### src/rtl/ldpc_mem_rd_arb_if.sv
`default_nettype none
// ============================================================================
// Module   : ldpc_mem_rd_arb_if
// Purpose  : Request, read-return and write bus for the ldpc_mem_rd_arb arbiter
// Revision : 1.0  initial release
// ============================================================================
interface ldpc_mem_rd_arb_if #(
    parameter int pADDR_W = 8,
    parameter int pDAT_W  = 8,
    parameter int pREQ_N  = 2
);
    localparam int c_ID_W = $clog2(pREQ_N);

    logic [pREQ_N-1:0]         ireq;
    logic [pREQ_N*pADDR_W-1:0] ibase;
    logic [pREQ_N-1:0]         ogrant;
    logic [pREQ_N-1:0]         odone;
    logic [pADDR_W-1:0]        omem_raddr;
    logic [pDAT_W-1:0]         imem_rdat;
    logic [pDAT_W-1:0]         ordat;
    logic                      orval;
    logic [c_ID_W-1:0]         orid;
    logic                      iwrite;
    logic [pADDR_W-1:0]        iwaddr;
    logic [pDAT_W-1:0]         iwdat;

    // arbiter side
    modport slave (
        input  ireq, ibase, imem_rdat, iwrite, iwaddr, iwdat,
        output ogrant, odone, omem_raddr, ordat, orval, orid
    );

    // requesters + RAM side
    modport master (
        output ireq, ibase, imem_rdat, iwrite, iwaddr, iwdat,
        input  ogrant, odone, omem_raddr, ordat, orval, orid
    );
endinterface
`default_nettype wire

### src/rtl/ldpc_mem_rd_arb.sv
`default_nettype none
// ============================================================================
// Module   : ldpc_mem_rd_arb
// Purpose  : Round-robin read-port arbiter and burst sequencer for one
//            ldpc_mem_block RAM; 2-cycle read latency tracked for orval/orid.
//            Optional read-after-write forwarding: LDPC_MEM_RD_ARB_FWD_EN
// Revision : 1.0  initial release
// ============================================================================
module ldpc_mem_rd_arb #(
    parameter int pADDR_W    = 8,
    parameter int pDAT_W     = 8,
    parameter int pREQ_N     = 2,
    parameter int pBURST_LEN = 16
) (
    input  wire logic            iclk,
    input  wire logic            ireset,
    input  wire logic            iclkena,
    ldpc_mem_rd_arb_if.slave     bus
);
    localparam int c_ID_W  = $clog2(pREQ_N);
    localparam int c_CNT_W = (pBURST_LEN > 1) ? $clog2(pBURST_LEN) : 1;
    localparam logic [c_CNT_W-1:0] c_LAST = c_CNT_W'(pBURST_LEN - 1);

    typedef enum logic [0:0] {
        S_IDLE  = 1'b0,
        S_BURST = 1'b1
    } state_t;

    state_t              r_state, w_state_nxt;
    logic [pREQ_N-1:0]   r_grant, w_grant_nxt;
    logic [pADDR_W-1:0]  r_raddr, w_raddr_nxt;
    logic [c_CNT_W-1:0]  r_cnt, w_cnt_nxt;
    logic [c_ID_W-1:0]   r_rr, w_rr_nxt;
    logic [c_ID_W-1:0]   r_owner, w_owner_nxt;
    logic [pREQ_N-1:0]   w_done;
    logic                w_found;
    logic [c_ID_W-1:0]   w_win;
    logic                w_issue;

    // read-latency pipeline: stage 1 aligns with the RAM address register
    logic                r_v1, r_v2;
    logic [c_ID_W-1:0]   r_id1, r_id2;

    // first requesting unit at or above the rr pointer, wrapping
    always_comb begin : p_pick
        logic [c_ID_W-1:0] v_idx;
        w_found = 1'b0;
        w_win   = '0;
        v_idx   = '0;
        for (int i = 0; i < pREQ_N; i++) begin
            v_idx = c_ID_W'((int'(r_rr) + i) % pREQ_N);
            if (!w_found && bus.ireq[v_idx]) begin
                w_found = 1'b1;
                w_win   = v_idx;
            end
        end
    end

    always_comb begin
        w_state_nxt = r_state;
        w_grant_nxt = r_grant;
        w_raddr_nxt = r_raddr;
        w_cnt_nxt   = r_cnt;
        w_rr_nxt    = r_rr;
        w_owner_nxt = r_owner;
        w_done      = '0;
        case (r_state)
            S_IDLE: begin
                if (w_found) begin
                    w_state_nxt        = S_BURST;
                    w_grant_nxt        = '0;
                    w_grant_nxt[w_win] = 1'b1;
                    w_raddr_nxt        = bus.ibase[int'(w_win)*pADDR_W +: pADDR_W];
                    w_cnt_nxt          = '0;
                    w_owner_nxt        = w_win;
                end
            end
            S_BURST: begin
                if (r_cnt == c_LAST) begin
                    w_done      = r_grant;
                    w_state_nxt = S_IDLE;
                    w_grant_nxt = '0;
                    w_rr_nxt    = (r_owner == c_ID_W'(pREQ_N - 1)) ? '0 : r_owner + 1'b1;
                end else begin
                    w_raddr_nxt = r_raddr + 1'b1;
                    w_cnt_nxt   = r_cnt + 1'b1;
                end
            end
            default: w_state_nxt = S_IDLE;
        endcase
    end

    always_ff @(posedge iclk or negedge ireset) begin
        if (!ireset) begin
            r_state <= S_IDLE;
            r_grant <= '0;
            r_raddr <= '0;
            r_cnt   <= '0;
            r_rr    <= '0;
            r_owner <= '0;
        end else if (iclkena) begin
            r_state <= w_state_nxt;
            r_grant <= w_grant_nxt;
            r_raddr <= w_raddr_nxt;
            r_cnt   <= w_cnt_nxt;
            r_rr    <= w_rr_nxt;
            r_owner <= w_owner_nxt;
        end
    end

    assign w_issue = (r_state == S_BURST);

    always_ff @(posedge iclk or negedge ireset) begin
        if (!ireset) begin
            r_v1  <= 1'b0;
            r_v2  <= 1'b0;
            r_id1 <= '0;
            r_id2 <= '0;
        end else if (iclkena) begin
            r_v1  <= w_issue;
            r_id1 <= r_owner;
            r_v2  <= r_v1;
            r_id2 <= r_id1;
        end
    end

    assign bus.ogrant     = r_grant;
    assign bus.odone      = w_done;
    assign bus.omem_raddr = r_raddr;
    assign bus.orval      = r_v2;
    assign bus.orid       = r_id2;

`ifdef LDPC_MEM_RD_ARB_FWD_EN
    logic [pADDR_W-1:0] r_a1;
    logic               r_h1, r_h2;
    logic [pDAT_W-1:0]  r_d1, r_d2;
    logic               w_hit_iss, w_hit_s1;

    // a write hitting a read still in flight supersedes the RAM's old data
    assign w_hit_iss = bus.iwrite && w_issue && (bus.iwaddr == r_raddr);
    assign w_hit_s1  = bus.iwrite && r_v1 && (bus.iwaddr == r_a1);

    always_ff @(posedge iclk or negedge ireset) begin
        if (!ireset) begin
            r_a1 <= '0;
            r_h1 <= 1'b0;
            r_d1 <= '0;
            r_h2 <= 1'b0;
            r_d2 <= '0;
        end else if (iclkena) begin
            r_a1 <= r_raddr;
            r_h1 <= w_hit_iss;
            r_d1 <= bus.iwdat;
            if (w_hit_s1) begin
                r_h2 <= 1'b1;
                r_d2 <= bus.iwdat;
            end else begin
                r_h2 <= r_h1;
                r_d2 <= r_d1;
            end
        end
    end

    assign bus.ordat = r_h2 ? r_d2 : bus.imem_rdat;
`else
    logic w_unused_wr;
    assign w_unused_wr = ^{bus.iwrite, bus.iwaddr, bus.iwdat};
    assign bus.ordat   = bus.imem_rdat;
`endif

endmodule
`default_nettype wire

### src/flat_wrapper.sv
// flat-port wrapper written by rule: the top's interface ports become plain ports
module ldpc_mem_rd_arb_flat 
#(
    parameter int pADDR_W    = 8,
    parameter int pDAT_W     = 8,
    parameter int pREQ_N     = 2,
    parameter int pBURST_LEN = 16
)
  (iclk, ireset, iclkena, bus_ireq, bus_ibase, bus_imem_rdat, bus_iwrite, bus_iwaddr, bus_iwdat, bus_ogrant, bus_odone, bus_omem_raddr, bus_ordat, bus_orval, bus_orid);
  ldpc_mem_rd_arb_if #(.pADDR_W(pADDR_W), .pDAT_W(pDAT_W), .pREQ_N(pREQ_N)) bus_i ();
  input  wire logic iclk;
  input  wire logic ireset;
  input  wire logic iclkena;
  input wire logic [$bits(bus_i.ireq)-1:0] bus_ireq;
  input wire logic [$bits(bus_i.ibase)-1:0] bus_ibase;
  input wire logic [$bits(bus_i.imem_rdat)-1:0] bus_imem_rdat;
  input wire logic [$bits(bus_i.iwrite)-1:0] bus_iwrite;
  input wire logic [$bits(bus_i.iwaddr)-1:0] bus_iwaddr;
  input wire logic [$bits(bus_i.iwdat)-1:0] bus_iwdat;
  output wire logic [$bits(bus_i.ogrant)-1:0] bus_ogrant;
  output wire logic [$bits(bus_i.odone)-1:0] bus_odone;
  output wire logic [$bits(bus_i.omem_raddr)-1:0] bus_omem_raddr;
  output wire logic [$bits(bus_i.ordat)-1:0] bus_ordat;
  output wire logic [$bits(bus_i.orval)-1:0] bus_orval;
  output wire logic [$bits(bus_i.orid)-1:0] bus_orid;
  assign bus_i.ireq = bus_ireq;
  assign bus_i.ibase = bus_ibase;
  assign bus_i.imem_rdat = bus_imem_rdat;
  assign bus_i.iwrite = bus_iwrite;
  assign bus_i.iwaddr = bus_iwaddr;
  assign bus_i.iwdat = bus_iwdat;
  assign bus_ogrant = bus_i.ogrant;
  assign bus_odone = bus_i.odone;
  assign bus_omem_raddr = bus_i.omem_raddr;
  assign bus_ordat = bus_i.ordat;
  assign bus_orval = bus_i.orval;
  assign bus_orid = bus_i.orid;
  ldpc_mem_rd_arb #(.pADDR_W(pADDR_W), .pDAT_W(pDAT_W), .pREQ_N(pREQ_N), .pBURST_LEN(pBURST_LEN)) u_core (.iclk(iclk), .ireset(ireset), .iclkena(iclkena), .bus(bus_i));
endmodule
### config.mk
export PLATFORM = asap7
export DESIGN_NAME = ldpc_mem_rd_arb_flat
export DESIGN_NICKNAME = d
export VERILOG_FILES = /design/src/rtl/ldpc_mem_rd_arb_if.sv /design/src/rtl/ldpc_mem_rd_arb.sv /design/src/flat_wrapper.sv
export SDC_FILE = /design/constraint.sdc
export NUM_CORES = 1
export LEC_CHECK = 0
export ABC_CLOCK_PERIOD_IN_PS = 520
export BUFFER_PORTS_ARGS = -buffer_cell BUFx2_ASAP7_75t_R
export CAP_MARGIN = 5
export CORE_MARGIN = 2
export CORE_UTILIZATION = 53
export CORNER = BC
export DETAILED_ROUTE_END_ITERATION = 8
export PLACE_DENSITY = 0.91
export RECOVER_POWER = 100
export SYNTH_ARGS = -nofsm -noshare
export SYNTH_HDL_FRONTEND = slang
export SYNTH_SLANG_ARGS = --single-unit
### constraint.sdc
# times in ps, capacitances in fF
create_clock -name iclk -period 520 [get_ports iclk]
set_clock_uncertainty 5 [all_clocks]
set_input_delay 26 -clock iclk [delete_from_list [all_inputs] [get_ports iclk]]
set_output_delay 26 -clock iclk [all_outputs]
set_load 0.5 [all_outputs]
### asap7_excerpts/config.mk
# Some lines of asap7/config.mk
# A value set with ?= is a default, which the design's own settings replace.
export DONT_USE_CELLS          = *x1p*_ASAP7* *xp*_ASAP7*
export DONT_USE_CELLS          += SDF* ICG*
export IO_PLACER_H             ?= M4
export IO_PLACER_V             ?= M5
export MIN_ROUTING_LAYER       ?= M2
export MIN_CLK_ROUTING_LAYER   ?= M4
export MAX_ROUTING_LAYER       ?= M7
### asap7_excerpts/tech.lef
# Some lines of asap7/lef/asap7_tech_1x_201209.lef
LAYER M2
  TYPE ROUTING ;
  DIRECTION HORIZONTAL ;
  WIDTH 0.018 ;
  PITCH 0.045 0.036 ;
END M2
LAYER M3
  TYPE ROUTING ;
  DIRECTION VERTICAL ;
  PITCH 0.036 ;
  WIDTH 0.018 ;
END M3
LAYER M4
  TYPE ROUTING ;
  DIRECTION HORIZONTAL ;
  PITCH 0.048 ;
  WIDTH 0.024 ;
END M4
LAYER M5
  TYPE ROUTING ;
  DIRECTION VERTICAL ;
  PITCH 0.048 ;
  WIDTH 0.024 ;
END M5
LAYER M6
  TYPE ROUTING ;
  DIRECTION HORIZONTAL ;
  PITCH 0.064 ;
  WIDTH 0.032 ;
END M6
LAYER M7
  TYPE ROUTING ;
  DIRECTION VERTICAL ;
  PITCH 0.064 ;
  WIDTH 0.032 ;
  TYPE ROUTING ;
  DIRECTION VERTICAL ;
END M7
# Some lines of asap7/lef/asap7sc7p5t_28_R_1x_220121a.lef
SITE asap7sc7p5t
  CLASS CORE ;
  SIZE 0.054 BY 0.270 ;
END asap7sc7p5t
### asap7_excerpts/setRC.tcl
# Some lines of asap7/setRC.tcl
# Resistance in kohm and capacitance in fF, per um of wire. Final timing uses extracted values instead.
set_layer_rc -layer M2 -resistance 4.62311E-02 -capacitance 1.84542E-01
set_layer_rc -layer M3 -resistance 3.63251E-02 -capacitance 1.53955E-01
set_layer_rc -layer M4 -resistance 2.03083E-02 -capacitance 1.89434E-01
set_layer_rc -layer M5 -resistance 1.93005E-02 -capacitance 1.71593E-01
set_layer_rc -layer M6 -resistance 1.18619E-02 -capacitance 1.76146E-01
set_layer_rc -layer M7 -resistance 1.25311E-02 -capacitance 1.47030E-01
set_wire_rc -signal -resistance 3.23151E-02 -capacitance 1.73323E-01
set_wire_rc -clock -resistance 5.13971E-02 -capacitance 1.44549E-01
### asap7_excerpts/cells.lib
/* An excerpt, not the whole library; the values are those that the flow read. Cells: for some kinds
   of gate, the type with the most total area after synthesis of run 1. It also covers part of the
   worst setup path after layout of run 1. Delay tables are given for some arcs of that path, cut to
   the rows and columns near its slews and loads. All files have the units and conditions of the
   first. Other cells, attributes and tables are omitted. */
/* asap7/lib/NLDM/asap7sc7p5t_AO_RVT_FF_nldm_211120.lib.gz */
library (asap7sc7p5t_AO_RVT_FF_nldm_211120) {
  delay_model : table_lookup;
  capacitive_load_unit (1,ff);
  leakage_power_unit : "1pW";
  time_unit : "1ps";
  voltage_unit : "1V";
  input_threshold_pct_fall : 50;
  input_threshold_pct_rise : 50;
  nom_temperature : 0;
  nom_voltage : 0.77;
  output_threshold_pct_fall : 50;
  output_threshold_pct_rise : 50;
  slew_lower_threshold_pct_fall : 10;
  slew_lower_threshold_pct_rise : 10;
  slew_upper_threshold_pct_fall : 90;
  slew_upper_threshold_pct_rise : 90;
  operating_conditions (PVT_0P77V_0C) {
    process : 1;
    temperature : 0;
    voltage : 0.77;
  }
  cell (AO21x1_ASAP7_75t_R) {
    area : 0.08748;
    leakage_power () {
      value : 82.0151;
    }
    pin (Y) {
      direction : output;
      function : "(A1 * A2) + (B)";
    }
    pin (A1) {
      direction : input;
      capacitance : 0.620008;
      rise_capacitance : 0.620008;
      fall_capacitance : 0.611597;
    }
    pin (A2) {
      direction : input;
      capacitance : 0.634173;
      rise_capacitance : 0.634173;
      fall_capacitance : 0.634001;
    }
    pin (B) {
      direction : input;
      capacitance : 0.634463;
      rise_capacitance : 0.626818;
      fall_capacitance : 0.634463;
    }
  }
}
/* asap7/lib/NLDM/asap7sc7p5t_INVBUF_RVT_FF_nldm_220122.lib.gz */
library (asap7sc7p5t_INVBUF_RVT_FF_nldm_211120) {
  lu_table_template (delay_template_7x7_x1) {
    variable_1 : input_net_transition;
    variable_2 : total_output_net_capacitance;
  }
  cell (BUFx2_ASAP7_75t_R) {
    area : 0.0729;
    leakage_power () {
      value : 86.9786;
    }
    pin (Y) {
      direction : output;
      function : "A";
    }
    pin (A) {
      direction : input;
      capacitance : 0.577042;
      rise_capacitance : 0.577042;
      fall_capacitance : 0.576706;
    }
  }
  cell (INVx1_ASAP7_75t_R) {
    area : 0.04374;
    leakage_power () {
      value : 32.6162;
    }
    pin (Y) {
      direction : output;
      function : "!A";
      timing () {
        related_pin : "A";
        timing_sense : negative_unate;
        timing_type : combinational;
        cell_fall (delay_template_7x7_x1) {
          index_1 ("80, 160");
          index_2 ("2.88, 5.76, 11.52");
          values ( \
            "24.021, 35.6269, 53.035", \
            "30.6629, 45.8437, 69.4384" \
          );
        }
      }
    }
    pin (A) {
      direction : input;
      capacitance : 0.683716;
      rise_capacitance : 0.683678;
      fall_capacitance : 0.683716;
    }
  }
}
/* asap7/lib/NLDM/asap7sc7p5t_SIMPLE_RVT_FF_nldm_211120.lib.gz */
library (asap7sc7p5t_SIMPLE_RVT_FF_nldm_250407) {
  lu_table_template (delay_template_7x7) {
    variable_1 : input_net_transition;
    variable_2 : total_output_net_capacitance;
  }
  cell (AND3x1_ASAP7_75t_R) {
    area : 0.08748;
    pin (Y) {
      direction : output;
      function : "(A * B * C)";
      timing () {
        related_pin : "A";
        timing_sense : positive_unate;
        timing_type : combinational;
        cell_fall (delay_template_7x7) {
          index_1 ("40, 80, 160");
          index_2 ("2.88, 5.76, 11.52");
          values ( \
            "23.245, 30.0465, 43.4388", \
            "27.8221, 34.6348, 48.0665", \
            "34.002, 40.9646, 54.3476" \
          );
        }
      }
    }
    pin (A) {
      direction : input;
      capacitance : 0.653322;
      rise_capacitance : 0.652422;
      fall_capacitance : 0.653322;
    }
    pin (B) {
      direction : input;
      capacitance : 0.612447;
      rise_capacitance : 0.612447;
      fall_capacitance : 0.601276;
    }
    pin (C) {
      direction : input;
      capacitance : 0.645417;
      rise_capacitance : 0.645417;
      fall_capacitance : 0.633478;
    }
  }
  cell (NOR2x1_ASAP7_75t_R) {
    area : 0.08748;
    pin (Y) {
      direction : output;
      function : "(!A * !B)";
      timing () {
        related_pin : "B";
        timing_sense : negative_unate;
        timing_type : combinational;
        cell_rise (delay_template_7x7) {
          index_1 ("20, 40");
          index_2 ("2.88, 5.76, 11.52, 23.04");
          values ( \
            "16.3684, 23.8618, 38.6546, 68.128", \
            "20.9371, 30.0901, 45.1159, 74.5354" \
          );
        }
      }
    }
    pin (A) {
      direction : input;
      capacitance : 1.08944;
      rise_capacitance : 1.05275;
      fall_capacitance : 1.08944;
    }
    pin (B) {
      direction : input;
      capacitance : 1.10419;
      rise_capacitance : 1.10419;
      fall_capacitance : 1.10223;
    }
  }
}
/* asap7/lib/NLDM/asap7sc7p5t_SEQ_RVT_FF_nldm_220123.lib */
library (asap7sc7p5t_SEQ_RVT_FF_nldm_220123) {
  lu_table_template (delay_template_7x7) {
    variable_1 : input_net_transition;
    variable_2 : total_output_net_capacitance;
  }
  cell (DFFASRHQNx1_ASAP7_75t_R) {
    area : 0.37908;
    leakage_power () {
      value : 190.671;
    }
    pin (QN) {
      direction : output;
      function : "IQN";
      timing () {
        related_pin : "CLK";
        timing_sense : non_unate;
        timing_type : rising_edge;
        cell_rise (delay_template_7x7) {
          index_1 ("20, 40, 80");
          index_2 ("5.76, 11.52, 23.04, 46.08");
          values ( \
            "60.2201, 76.7139, 107.432, 168.159", \
            "64.1477, 80.6348, 111.372, 172.001", \
            "69.2883, 85.7843, 116.456, 177.253" \
          );
        }
      }
    }
    pin (CLK) {
      direction : input;
      capacitance : 0.503152;
      rise_capacitance : 0.503152;
      fall_capacitance : 0.502958;
    }
    pin (D) {
      direction : input;
      capacitance : 0.623429;
      rise_capacitance : 0.623429;
      fall_capacitance : 0.620511;
    }
    pin (RESETN) {
      direction : input;
      capacitance : 0.802909;
      rise_capacitance : 0.802909;
      fall_capacitance : 0.800303;
    }
    pin (SETN) {
      direction : input;
      capacitance : 1.16446;
      rise_capacitance : 1.16211;
      fall_capacitance : 1.16446;
    }
    ff (IQN,IQNN) {
      clear : "!SETN";
      clocked_on : "CLK";
      next_state : "!D";
      preset : "!RESETN";
    }
  }
}
### The excerpt's cells in the synthesized netlist of run 1

Instances and area:

| cell type | count | area of all instances (sq um) |
|---|---|---|
| DFFASRHQNx1 | 21 | 7.961 |
| AO21x1 | 11 | 0.962 |
| BUFx2 | 13 | 0.948 |
| INVx1 | 21 | 0.919 |
| NOR2x1 | 7 | 0.612 |
| AND3x1 | 3 | 0.262 |
| other types (26) | 79 | 9.258 |
| all cells | 155 | 20.922 |

### Worst setup path after layout of run 1, arc by arc

With extracted wires. A load is pins plus wire; the timer also models wire resistance, so a delay can differ from the table's value at that load.

| start of the path | value |
|---|---|
| path kind | register to register |
| launch clock arrival | 33.8 ps |

Arc by arc:

| cell type | arc | edges | wire delay to the input (ps) | input slew (ps) | load capacitance (fF) | cell delay (ps) |
|---|---|---|---|---|---|---|
| DFFASRHQNx1 | CLK->QN | rise->rise | 0.0 | 25.5 | 18.52 | 95.7 |
| INVx1 | A->Y | rise->fall | 1.4 | 121.9 | 8.08 | 48.7 |
| AND3x1 | A->Y | fall->fall | 1.4 | 68.9 | 3.53 | 27.9 |
| NOR2x1 | B->Y | fall->rise | 0.3 | 21.2 | 8.20 | 30.2 |
| OA31x2 | A1->Y | rise->rise | 0.4 | 55.7 | 0.84 | 32.6 |

| end of the path | value |
|---|---|
| data arrival time | 272.4 ps |
| data required time | 537.2 ps |
| slack | 264.8 ps |

==> out/qor.log, run 1 <==
qor: clock_tree.ctsHtreeMaxLevel 1
qor: global_route.first_global_vias 1446
qor: timing.timing.final.max_slew_violations 0
qor: layout.area_delta_synth_final 17.5%
qor: place.pre_cts_setup_slack 278 ps
qor: yosys.synth_area_per_cell 0.135 um^2
qor: setup_path.cell_by_cell_trace_of_the_critical_path INVx1 > AND3x1 > NOR2x1 > OA31x2
qor: layout.final_nets 245
qor: setup_path.crit_required 537 ps
qor: floorplan.initial_standard_cell_utilization_of_the_core 0.567
qor: setup_path.cpPeakStageDelay 96 ps
qor: yosys.synth_area 20.9 um^2
qor: place.buffer_ports.inserted 34
qor: setup_path.timing.critical_path.to_type register
qor: layout.area_occupied_by_multi_input_gates 10.7 um^2
qor: layout.n_fill_cell 219
qor: setup_path.worst-path-max-fanout 23
qor: detailed_routing.wl_per_cell 1.81 um
qor: timing.timing.final.crit_share 0.491
qor: yosys.sequential_fraction_of_the_synthesis_area 0.380
qor: timing.tns 0 ps
qor: detailed_routing.drt-m2-wl 171 um
qor: pwr.power_frac_clock 0.093
qor: pwr.report.power.total 0.307 mW
qor: clock_tree.cts_max_path_buffers 2
qor: yosys.synth-warning-count 1
qor: pwr.power.density 12500 nW/um^2
qor: floorplan.core_region_area 36.9 um^2
qor: clock_tree.tritoncts.num_buffers 3
qor: detailed_routing.first_pass_iters 2
qor: setup_path.r2r.worst_path.cells 4
qor: detailed_routing.initialDrtViolationCount 37
qor: pwr.comb_power_share 0.477
qor: layout.seq_area 7.96 um^2
qor: layout.drive_above_1_share 0.354
qor: global_route.gr-usage-all-layers 0.0499
qor: layout.commonest_cells_after_routing_fill_and_taps_aside BUFx2_ASAP7_75t_R (39), INVx1_ASAP7_75t_R (21), DFFASRHQNx1_ASAP7_75t_R (21), TIEHIx1_ASAP7_75t_R (21), AO21x1_ASAP7_75t_R (11)
qor: clock_tree.postCtsSetupRepairBufs 0
qor: setup_path.worst_r2r_startpoint u_core.r_state
qor: global_route.global_route.overflow_total 0
qor: timing.fin_ws 265 ps
qor: pwr.cellLeakagePower 11.6 nW
qor: timing.transition_time_at_the_pin_with_the_least_slew_margin 122 ps
qor: global_route.grt_start_max_net_pins 24
qor: timing.timing.max_slew.rel_slack 0.619
qor: detailed_routing.final_antenna_net_count 0
qor: timing.max_frequency 3920 MHz
qor: clock_tree.clock_tree.root_cell BUFx2_ASAP7_75t_R
qor: timing.setup_viol 0
qor: place.dp.final_hpwl 333 um
qor: pwr.internal_power 0.188 mW
qor: detailed_routing.route.vias.total 1607
qor: pwr.p_sw 0.119 mW
qor: layout.layout_commonest_cell BUFx2_ASAP7_75t_R
qor: detailed_routing.m4RoutedLength 53 um
qor: setup_path.worst-setup-path-type register to register
qor: floorplan.ioPinCount 68
qor: clock_tree.cts_tree done
qor: detailed_routing.totalWireLength 439 um
qor: status.result_of_the_run finished, final reports clean
qor: layout.n_antenna_cell 0
qor: setup_path.cp_data_arrival_time 272 ps
qor: detailed_routing.wl_m3 195 um
qor: pwr.seq_power_share 0.429
qor: floorplan.die_h 10.3 um
qor: pwr.sw_frac_of_total 0.389
qor: setup_path.worstPathBufferInverterCount 1
qor: clock_tree.path_clk_slew 26 ps
qor: pwr.ir_worst_vdd 3080 uV
qor: detailed_routing.route.detailed.vias_per_inst 6.64
qor: clock_tree.post_cts_resize_count 0
qor: setup_path.timing.reg2reg.setup_slack 265 ps
qor: timing.worst_hold_margin 1.92 ps
qor: clock_tree.worst_skew_pair.late_latency 34 ps
qor: setup_path.critical_path.startpoint_type register
qor: place.place.gp.congestion 0.532
qor: timing.min_period 255 ps
qor: min_path.worstHoldPathType primary input to async pin
qor: timing.finalHoldViolCount 0
qor: timing.rsz_0062_raised_after_global_routing false
qor: detailed_routing.drt_drc_violations_left 0
qor: floorplan.floorplan.die_area 106 um^2
qor: global_route.grt_first_pass_wirelength 714 um
qor: setup_path.cp_top_family flip-flops
qor: layout.postLayoutCoreUtil 0.666
qor: floorplan.floorplan.rows 22
qor: clock_tree.numClockSinks 21
qor: setup_path.worst_r2r_endpoint u_core.bus.omem_raddr[2]
qor: yosys.synth.ff_latch_count 21
qor: yosys.yosys.cell_types.count 32
qor: floorplan.floorplan.die.width 10.3 um
qor: setup_path.cpMaxStageDelayCell DFFASRHQNx1_ASAP7_75t_R
qor: yosys.postSynthCellCount 155
qor: flow_run.maxCapViolCount 0
[stage by stage]
step | instance area (um^2) | std cells
6_report | 24.6 | 242
5_1_grt | 24.6 | 242
4_1_cts | 24.7 | 242
3_5_place_dp | 24.3 | 237
3_3_place_gp | 24.3 | 237
2_1_floorplan | 21.8 | 175
[sequential cells by signal, summed over array words and instances, names as in the netlist]
register,cells
u_core.bus.omem_raddr,8
u_core.r_cnt,4
u_core.bus.ogrant,2
u_core.bus.orid,1
u_core.bus.orval,1
u_core.r_id1,1
u_core.r_owner,1
u_core.r_rr,1
u_core.r_state,1
u_core.r_v1,1
[logic make-up after synthesis]
kind of cell    count (synthesis)  synth area share
flops                          21             0.380
buf+inv                        37             0.105
compound gates                 48             0.288
other cells                     1           0.00209
simple gates                   47             0.217
xor+xnor                        1           0.00767
[routing by layer]
| metal | up-vias | global-route usage |
|---|---|---|
| M6 | 0 | 0.000576 |
| M5 | 2 | 0.0164 |
| M4 | 23 | 0.0204 |
| M7 | - | 0 |
| M1 | 594 | - |
| M3 | 126 | 0.0872 |
| M2 | 862 | 0.120 |
[power by group through the flow]
stage	logic (mW)	registers, mW	clock network, mW
after global placement	0.146	0.133	0
final	0.147	0.132	0.0286
after floorplan	0.128	0.123	0
after global routing	0.154	0.134	0.0307
after detailed placement	0.148	0.133	0
after CTS	0.148	0.132	0.0288
[cell type report]
class / count / area share
timing repair buffer: 35 / 0.104
clock buffer: 4 / 0.0119
inverter: 21 / 0.0374
multi-input combinational: 96 / 0.434
sequential: 21 / 0.324
tap: 44 / 0.0522
tie: 21 / 0.0374
[worst register-to-register path, delay by kind of cell, from the launching register on]
kind,cells,stage delay (ps)
buf+inv,1,50
flops,1,96
compound gates,1,33
simple gates,2,60
[worst max-delay path by stage]
stage,end,start,cells past startpoint
finish,u_core.bus.omem_raddr[2],u_core.r_state,4
global route,u_core.bus.omem_raddr[2],u_core.r_state,4
global placement,u_core.bus.omem_raddr[7],u_core.r_state,4
CTS,u_core.bus.omem_raddr[7],u_core.r_state,4
floorplan,u_core.bus.omem_raddr[7],u_core.bus.omem_raddr[0],5
detailed placement,u_core.bus.omem_raddr[7],u_core.r_state,4
[cell usage after synthesis]
library cell             instances  area [um^2]
AOI21x1_ASAP7_75t_R              6        0.700
NOR2x1_ASAP7_75t_R               7        0.612
NOR2x2_ASAP7_75t_R               1        0.146
OR4x1_ASAP7_75t_R                2        0.204
AND3x2_ASAP7_75t_R               1        0.102
OA22x2_ASAP7_75t_R               1        0.146
OAI22x1_ASAP7_75t_R              1        0.146
AOI221x1_ASAP7_75t_R             3        0.612
AO21x1_ASAP7_75t_R              11        0.962
OA31x2_ASAP7_75t_R               2        0.437
INVx1_ASAP7_75t_R               21        0.919
XOR2x2_ASAP7_75t_R               1        0.160
AND2x2_ASAP7_75t_R               7        0.612
TIEHIx1_ASAP7_75t_R              1       0.0437
BUFx2_ASAP7_75t_R               13        0.948
OR5x1_ASAP7_75t_R                1        0.117
OA211x2_ASAP7_75t_R              3        0.350
OAI21x1_ASAP7_75t_R              3        0.350
DFFASRHQNx1_ASAP7_75t_R         21         7.96
NOR3x2_ASAP7_75t_R               1        0.292
OR2x2_ASAP7_75t_R                6        0.525
AO32x1_ASAP7_75t_R               3        0.350
OA21x2_ASAP7_75t_R               9        0.919
AO31x2_ASAP7_75t_R               1        0.233
AND3x1_ASAP7_75t_R               3        0.262
NAND2x1_ASAP7_75t_R              8        0.700
OR3x1_ASAP7_75t_R                3        0.262
BUFx6f_ASAP7_75t_R               1        0.146
AOI211x1_ASAP7_75t_R             3        0.525
BUFx3_ASAP7_75t_R                2        0.175
AO221x1_ASAP7_75t_R              2        0.292
AND4x1_ASAP7_75t_R               7        0.714
[what timing repair did]
item,4_1_cts,5_1_grt
endpoints found under the setup margin,0,0
hold buffers,1,0
endpoints found under the hold margin,21,0
No activity file was read; power rests on OpenSTA's default activity.
==> run 2, diff against run 1 <==
--- a/config.mk
+++ b/config.mk
@@ -5,14 +5,15 @@
 export SDC_FILE = /design/constraint.sdc
 export NUM_CORES = 1
 export LEC_CHECK = 0
-export ABC_CLOCK_PERIOD_IN_PS = 520
+export ABC_AREA = 1
+export ABC_CLOCK_PERIOD_IN_PS = 265
 export BUFFER_PORTS_ARGS = -buffer_cell BUFx2_ASAP7_75t_R
 export CAP_MARGIN = 5
 export CORE_MARGIN = 2
-export CORE_UTILIZATION = 53
+export CORE_UTILIZATION = 50
 export CORNER = BC
 export DETAILED_ROUTE_END_ITERATION = 8
-export PLACE_DENSITY = 0.91
+export PLACE_DENSITY = 0.86
 export RECOVER_POWER = 100
 export SYNTH_ARGS = -nofsm -noshare
 export SYNTH_HDL_FRONTEND = slang
==> constraint.sdc (replaced) <==
# times in ps, capacitances in fF
create_clock -name iclk -period 265 [get_ports iclk]
set_clock_uncertainty 5 [all_clocks]
set_input_delay 13.25 -clock iclk [delete_from_list [all_inputs] [get_ports iclk]]
set_output_delay 13.25 -clock iclk [all_outputs]
set_load 0.5 [all_outputs]
==> run 2 against run 1 <==
Net effect: worst setup slack got worse by 230 ps; synthesized area increased by 7.5%; combinational power increased by 130%; hold slack got worse by 0.47 ps; synthesized cell count increased by 9.0%; power increased by 100%; die area increased by 8.4%; clock-buffer cell count unchanged; cell count increased by 18%; critical path type unchanged.
==> out/qor.log, run 2 <==
qor: status.result_of_the_run finished, final reports clean
qor: setup_path.worst_r2r_startpoint u_core.r_state
qor: floorplan.floorplan.die.width 10.7 um
qor: clock_tree.path_clk_slew 27 ps
qor: floorplan.floorplan.die_area 115 um^2
qor: timing.setup_viol 0
qor: layout.n_fill_cell 256
qor: detailed_routing.final_antenna_net_count 0
qor: global_route.first_global_vias 1588
qor: setup_path.cp_top_family simple AND/OR/NAND/NOR gates
qor: setup_path.critical_path_cell_count 8
qor: yosys.synth_area 22.5 um^2
qor: clock_tree.cts_tree done
qor: detailed_routing.drt_drc_violations_left 0
qor: layout.n_antenna_cell 0
qor: setup_path.critical_path.startpoint_type register
qor: pwr.power.density 22700 nW/um^2
qor: clock_tree.worst_skew_pair.late_latency 35 ps
qor: setup_path.worst-path-max-fanout 13
qor: setup_path.worst_r2r_endpoint u_core.bus.omem_raddr[5]
qor: yosys.sequential_fraction_of_the_synthesis_area 0.354
qor: setup_path.timing.critical_path.to_type register
qor: yosys.synthTopCellsByCount NOR2x1_ASAP7_75t_R (23), DFFASRHQNx1_ASAP7_75t_R (21), INVx1_ASAP7_75t_R (18)
qor: detailed_routing.route.vias.total 1624
qor: yosys.synth_area_per_cell 0.133 um^2
qor: timing.rsz_0062_raised_after_global_routing false
qor: setup_path.cpPeakStageDelay 57 ps
qor: detailed_routing.initialDrtViolationCount 26
qor: clock_tree.ctsHtreeMaxLevel 1
qor: global_route.grt_start_max_net_pins 22
qor: pwr.ir_worst_vdd 3810 uV
qor: floorplan.ioPinCount 68
qor: yosys.synth_largest_area_cell DFFASRHQNx1_ASAP7_75t_R
qor: timing.timing.max_slew.rel_slack 0.766
qor: floorplan.die_h 10.7 um
qor: timing.min_period 231 ps
qor: yosys.synth-warning-count 1
qor: setup_path.cpMaxStageDelayCell DFFASRHQNx1_ASAP7_75t_R
qor: detailed_routing.drt-m2-wl 160 um
qor: place.buffer_ports.inserted 34
qor: layout.area_delta_synth_final 22.7%
qor: detailed_routing.wl_per_cell 1.60 um
qor: timing.tns 0 ps
qor: pwr.cellLeakagePower 13.4 nW
qor: place.dp.final_hpwl 365 um
qor: yosys.yosysTopAreaCellShare 0.354
qor: global_route.global_route.overflow_total 0
qor: yosys.asyncSetResetFlopFracSynth 1.00
qor: layout.final_nets 284
qor: detailed_routing.first_pass_iters 4
qor: flow_run.maxCapViolCount 0
qor: clock_tree.numClockSinks 21
qor: setup_path.cell_by_cell_trace_of_the_critical_path INVx2 > NAND2x1 > INVx1 > NAND2x1 > NAND2x2 > NOR2x1 > NOR2x1 > NAND2x2
qor: pwr.report.power.total 0.626 mW
qor: floorplan.core_region_area 43.0 um^2
qor: setup_path.timing.reg2reg.setup_slack 34 ps
qor: setup_path.cp_data_arrival_time 248 ps
qor: min_path.worstHoldPathType primary input to async pin
qor: timing.max_frequency 4330 MHz
qor: yosys.synth_top_cells_by_area DFFASRHQNx1_ASAP7_75t_R (35%), NOR2x1_ASAP7_75t_R (8.9%), AOI21x1_ASAP7_75t_R (6.2%)
qor: floorplan.initial_standard_cell_utilization_of_the_core 0.523
qor: detailed_routing.m4RoutedLength 58 um
qor: detailed_routing.wl_m3 205 um
qor: global_route.grt_first_pass_wirelength 745 um
qor: yosys.yosys.cell_types.count 27
qor: clock_tree.cts_max_path_buffers 2
qor: layout.area_occupied_by_multi_input_gates 11.9 um^2
qor: setup_path.worstPathBufferInverterCount 2
qor: yosys.synth.ff_latch_count 21
qor: yosys.synth_ff_type DFFASRHQNx1_ASAP7_75t_R
qor: floorplan.floorplan.rows 24
qor: layout.commonest_cells_after_routing_fill_and_taps_aside BUFx2_ASAP7_75t_R (58), NOR2x1_ASAP7_75t_R (24), INVx1_ASAP7_75t_R (21), DFFASRHQNx1_ASAP7_75t_R (21), TIEHIx1_ASAP7_75t_R (21)
qor: timing.timing.final.crit_share 0.871
qor: global_route.gr-usage-all-layers 0.0505
qor: clock_tree.clock_tree.root_cell BUFx2_ASAP7_75t_R
qor: place.place.gp.congestion 0.536
qor: yosys.postSynthCellCount 169
qor: timing.transition_time_at_the_pin_with_the_least_slew_margin 74.7 ps
qor: layout.drive_above_1_share 0.367
qor: layout.seq_area 7.96 um^2
qor: setup_path.r2r.worst_path.cells 8
qor: layout.layout_commonest_cell BUFx2_ASAP7_75t_R
qor: clock_tree.tritoncts.num_buffers 3
qor: setup_path.crit_required 282 ps
qor: yosys.yosys.cell_count.top_type NOR2x1_ASAP7_75t_R
qor: timing.finalHoldViolCount 0
qor: detailed_routing.totalWireLength 457 um
qor: setup_path.worst-setup-path-type register to register
qor: timing.timing.final.max_slew_violations 0
qor: detailed_routing.route.detailed.vias_per_inst 5.70
qor: layout.largest_reg_flops 8
run 2: cell families (layout without fill, tap and decap cells):
group / after synthesis / after routing / share of synthesized area
and+or+nand+nor: 71 / 71 / 0.327
AOI/OAI and AO/OA: 41 / 41 / 0.205
buffers and inverters: 35 / 83 / 0.112
DFF: 21 / 21 / 0.354
other: 1 / 21 / 0.00194
run 2: final cells by class:
| type | instances | area share |
|---|---|---|
| clock buffer | 4 | 0.0106 |
| tie | 21 | 0.0333 |
| timing repair buffer | 56 | 0.149 |
| tap | 48 | 0.0507 |
| sequential | 21 | 0.288 |
| inverter | 23 | 0.0386 |
| multi-input combinational | 112 | 0.429 |
run 2: how the worst max path moves through the flow:
stage / from / slack, ps / to
floorplan: u_core.r_state / 77 / u_core.bus.omem_raddr[4]
global placement: u_core.r_cnt[0] / 57 / u_core.bus.omem_raddr[5]
detailed placement: u_core.r_cnt[0] / 55 / u_core.bus.omem_raddr[5]
CTS: u_core.r_cnt[0] / 45 / u_core.bus.omem_raddr[5]
global route: u_core.r_state / 24 / u_core.bus.omem_raddr[5]
finish: u_core.r_state / 34 / u_core.bus.omem_raddr[5]
run 2: timing repair:
item | CTS | global route
endpoints found under the hold margin | 29 | 0
hold buffers | 20 | 0
resized for setup | 0 | 0
setup buffers | 0 | 0
run 2: through the flow:
| stage | hold slack [ps] | cell area (um^2) | setup slack (ps) | utilization | instances |
|---|---|---|---|---|---|
| floorplan | -8.65 | 23.4 | 77.3 | - | 189 |
| global placement | 18.8 | 26.0 | 56.7 | 0.605 | 261 |
| detailed placement | 19.5 | 26.0 | 54.9 | 0.605 | 261 |
| CTS | 2.11 | 27.8 | 44.8 | 0.645 | 285 |
| global route | 2.34 | 27.6 | 24.0 | 0.641 | 285 |
| finish | 1.45 | 27.6 | 34.3 | 0.641 | 285 |
run 2: report_power, final:
part	internal, mW	switching (mW)	leakage [nW]	total (mW)
registers	0.178	0.0508	2.44	0.229
logic	0.151	0.190	10.7	0.341
clock network	0.0203	0.0364	0.174	0.0567
total	0.349	0.277	13.4	0.626
run 2: worst register-to-register path, stage by stage (launching register included):
cell	delay, ps
DFFASRHQNx1_ASAP7_75t_R	57
INVx2_ASAP7_75t_R	10
NAND2x1_ASAP7_75t_R	19
INVx1_ASAP7_75t_R	18
NAND2x1_ASAP7_75t_R	30
NAND2x2_ASAP7_75t_R	36
NOR2x1_ASAP7_75t_R	21
NOR2x1_ASAP7_75t_R	14
NAND2x2_ASAP7_75t_R	9
run 2: routing by layer:
layer / up-vias / global-route usage / part of all wire
M1: 645 / - / -
M2: 844 / 0.106 / 0.35
M3: 97 / 0.0936 / 0.45
M4: 34 / 0.0251 / 0.13
M5: 4 / 0.0225 / 0.070
M6: 0 / 0.00112 / 0
M7: - / 0 / 0
==> run 3, diff against run 2 <==
--- a/config.mk
+++ b/config.mk
@@ -12,7 +12,9 @@
 export CORE_MARGIN = 2
 export CORE_UTILIZATION = 50
 export CORNER = BC
+export CTS_BUF_LIST = BUFx16f_ASAP7_75t_R
 export DETAILED_ROUTE_END_ITERATION = 8
+export GPL_TIMING_DRIVEN = 0
 export PLACE_DENSITY = 0.86
 export RECOVER_POWER = 100
 export SYNTH_ARGS = -nofsm -noshare
==> run 3 against run 2 <==
Net effect: clock-buffer cell count down 1; critical path depth down 2; sequential share of layout area is 1.6 points lower; critical endpoint is now u_core.r_cnt[1].
==> out/qor.log, run 3 (synthesis gave the netlist of run 2 again) <==
qor: status.result_of_the_run finished, final reports clean
qor: floorplan.die_h 10.7 um
qor: timing.timing.final.max_slew_violations 0
qor: global_route.gr-usage-all-layers 0.0515
qor: pwr.cellLeakagePower 14.8 nW
qor: floorplan.floorplan.rows 24
qor: timing.timing.max_slew.rel_slack 0.767
qor: detailed_routing.final_antenna_net_count 0
qor: timing.timing.final.crit_share 0.870
qor: place.pre_cts_setup_slack 62.3 ps
qor: setup_path.timing.critical_path.to_type register
qor: global_route.first_global_vias 1625
qor: detailed_routing.route.detailed.vias_per_inst 5.74
qor: layout.largest_reg_flops 8
qor: timing.transition_time_at_the_pin_with_the_least_slew_margin 74.7 ps
qor: floorplan.floorplan.die_area 115 um^2
qor: clock_tree.worst_skew_pair.late_latency 30 ps
qor: timing.min_period 231 ps
qor: timing.setup_viol 0
qor: layout.postLayoutCellArea 29.2 um^2
qor: setup_path.cell_by_cell_trace_of_the_critical_path INVx1 > NAND2x1 > AOI21x1 > NOR2x1 > OA21x2 > NOR2x1
qor: flow_run.maxCapViolCount 0
qor: global_route.global_route.overflow_total 0
qor: global_route.grt_first_pass_wirelength 756 um
qor: layout.drive_above_1_share 0.382
qor: clock_tree.clock_tree.root_cell BUFx16f_ASAP7_75t_R
qor: pwr.report.power.total 0.722 mW
qor: layout.n_antenna_cell 0
qor: setup_path.cpMaxStageDelayCell DFFASRHQNx1_ASAP7_75t_R
qor: place.buffer_ports.inserted 40
qor: setup_path.worst-path-max-fanout 10
qor: detailed_routing.first_pass_iters 2
qor: detailed_routing.drt_drc_violations_left 0
qor: clock_tree.cts_max_path_buffers 2
qor: pwr.power.density 24700 nW/um^2
qor: clock_tree.cts_tree done
qor: setup_path.critPathMostFrequentCell NOR2x1_ASAP7_75t_R
qor: min_path.worstHoldPathType primary input to register
qor: timing.max_frequency 4340 MHz
qor: layout.n_fill_cell 225
qor: clock_tree.path_clk_slew 11 ps
qor: place.place.gp.congestion 0.546
qor: layout.area_delta_synth_final 29.7%
qor: detailed_routing.route.vias.total 1659
qor: global_route.grt_start_max_net_pins 22
qor: setup_path.critical_path.startpoint_type register
qor: floorplan.floorplan.die.width 10.7 um
qor: place.placedInstanceArea 27.7 um^2
qor: timing.tns 0 ps
qor: timing.fin_ws 34.4 ps
qor: detailed_routing.wl_per_cell 1.61 um
qor: timing.finalHoldViolCount 0
qor: detailed_routing.initialDrtViolationCount 9
qor: layout.final_nets 288
qor: detailed_routing.totalWireLength 464 um
qor: setup_path.crit_required 275 ps
qor: clock_tree.postCtsSetupRepairBufs 0
qor: setup_path.worst-setup-path-type register to register
qor: setup_path.cpPeakStageDelay 45 ps
qor: clock_tree.tritoncts.num_buffers 3
qor: timing.rsz_0062_raised_after_global_routing false
qor: floorplan.initial_standard_cell_utilization_of_the_core 0.523
qor: layout.commonest_cells_after_routing_fill_and_taps_aside BUFx2_ASAP7_75t_R (56), NOR2x1_ASAP7_75t_R (24), INVx1_ASAP7_75t_R (21), DFFASRHQNx1_ASAP7_75t_R (21), TIEHIx1_ASAP7_75t_R (21)
qor: setup_path.cp_data_arrival_time 241 ps
qor: clock_tree.numClockSinks 21
qor: pwr.ir_worst_vdd 6320 uV
qor: floorplan.core_region_area 43.0 um^2
qor: layout.layout_commonest_cell BUFx2_ASAP7_75t_R
qor: clock_tree.ctsHtreeMaxLevel 1
qor: timing.worst_hold_margin 4.78 ps
qor: place.dp.final_hpwl 388 um
qor: floorplan.ioPinCount 68
-- run 3: cell types whose count changed in the layout (fill, tap and decap cells not counted), sizes merged --
cell	before	now
INV	23	24
BUF	60	63
-- run 3: what timing repair did --
item                      4_1_cts  5_1_grt
resized for setup               0        0
hold buffers                    7        1
hold endpoints to repair       26        1
-- run 3: final timing paths --
check | to | start | cells after the start | slack, ps
max | u_core.r_cnt[1] | u_core.r_state | 6 | 34
min | u_core.bus.omem_raddr[1] | bus_ibase[9] | 4 | 5
max reg2reg | u_core.r_cnt[1] | u_core.r_state | 6 | 34
min reg2reg | u_core.bus.ogrant[1] | u_core.bus.ogrant[1] | 1 | 33
max in group asynchronous | u_core.bus.ogrant[0] | ireset | 3 | 228
min in group asynchronous | u_core.bus.omem_raddr[6] | ireset | 3 | 9
-- run 3: cell type report --
type                    instances  area (um^2)  area share
flip-flops and latches         21         7.96       0.273
repair buffers                 48         3.50       0.120
multi-input cells             112         11.9       0.408
tie cells                      21        0.919      0.0315
clock buffers                   3        0.962      0.0330
well taps                      48         1.40      0.0480
inverters                      23         1.08      0.0370
plain buffers                  12         1.40      0.0480
clock inverters                 1       0.0583     0.00200
-- run 3: per-stage QoR --
| step | cells | util |
|---|---|---|
| floorplan | 189 | - |
| global placement | 277 | 0.643 |
| detailed placement | 277 | 0.643 |
| CTS | 288 | 0.679 |
| global route | 289 | 0.678 |
| finish | 289 | 0.678 |
-- run 3: critical path: cells and delay by family, from the launching register on --
kind	cells	cell delay, ps
AO/OA/AOI/OAI	2	53
AND/OR/NAND/NOR	3	72
flip-flops	1	45
buffers and inverters	1	37
-- run 3: report_power, final --
group	internal (mW)	switching, mW	total [mW]
Sequential	0.179	0.0489	0.228
Combinational	0.151	0.190	0.342
Clock	0.105	0.0476	0.152
Total	0.435	0.287	0.722
-- run 3: routing by layer --
| metal | track usage | up-vias | wire length, um |
|---|---|---|---|
| M1 | - | 653 | - |
| M5 | 0.0276 | 0 | 37 |
| M6 | 0 | 0 | 0 |
| M7 | 0 | - | 0 |
| M2 | 0.107 | 861 | 165 |
| M3 | 0.0909 | 116 | 195 |
| M4 | 0.0294 | 29 | 65 |
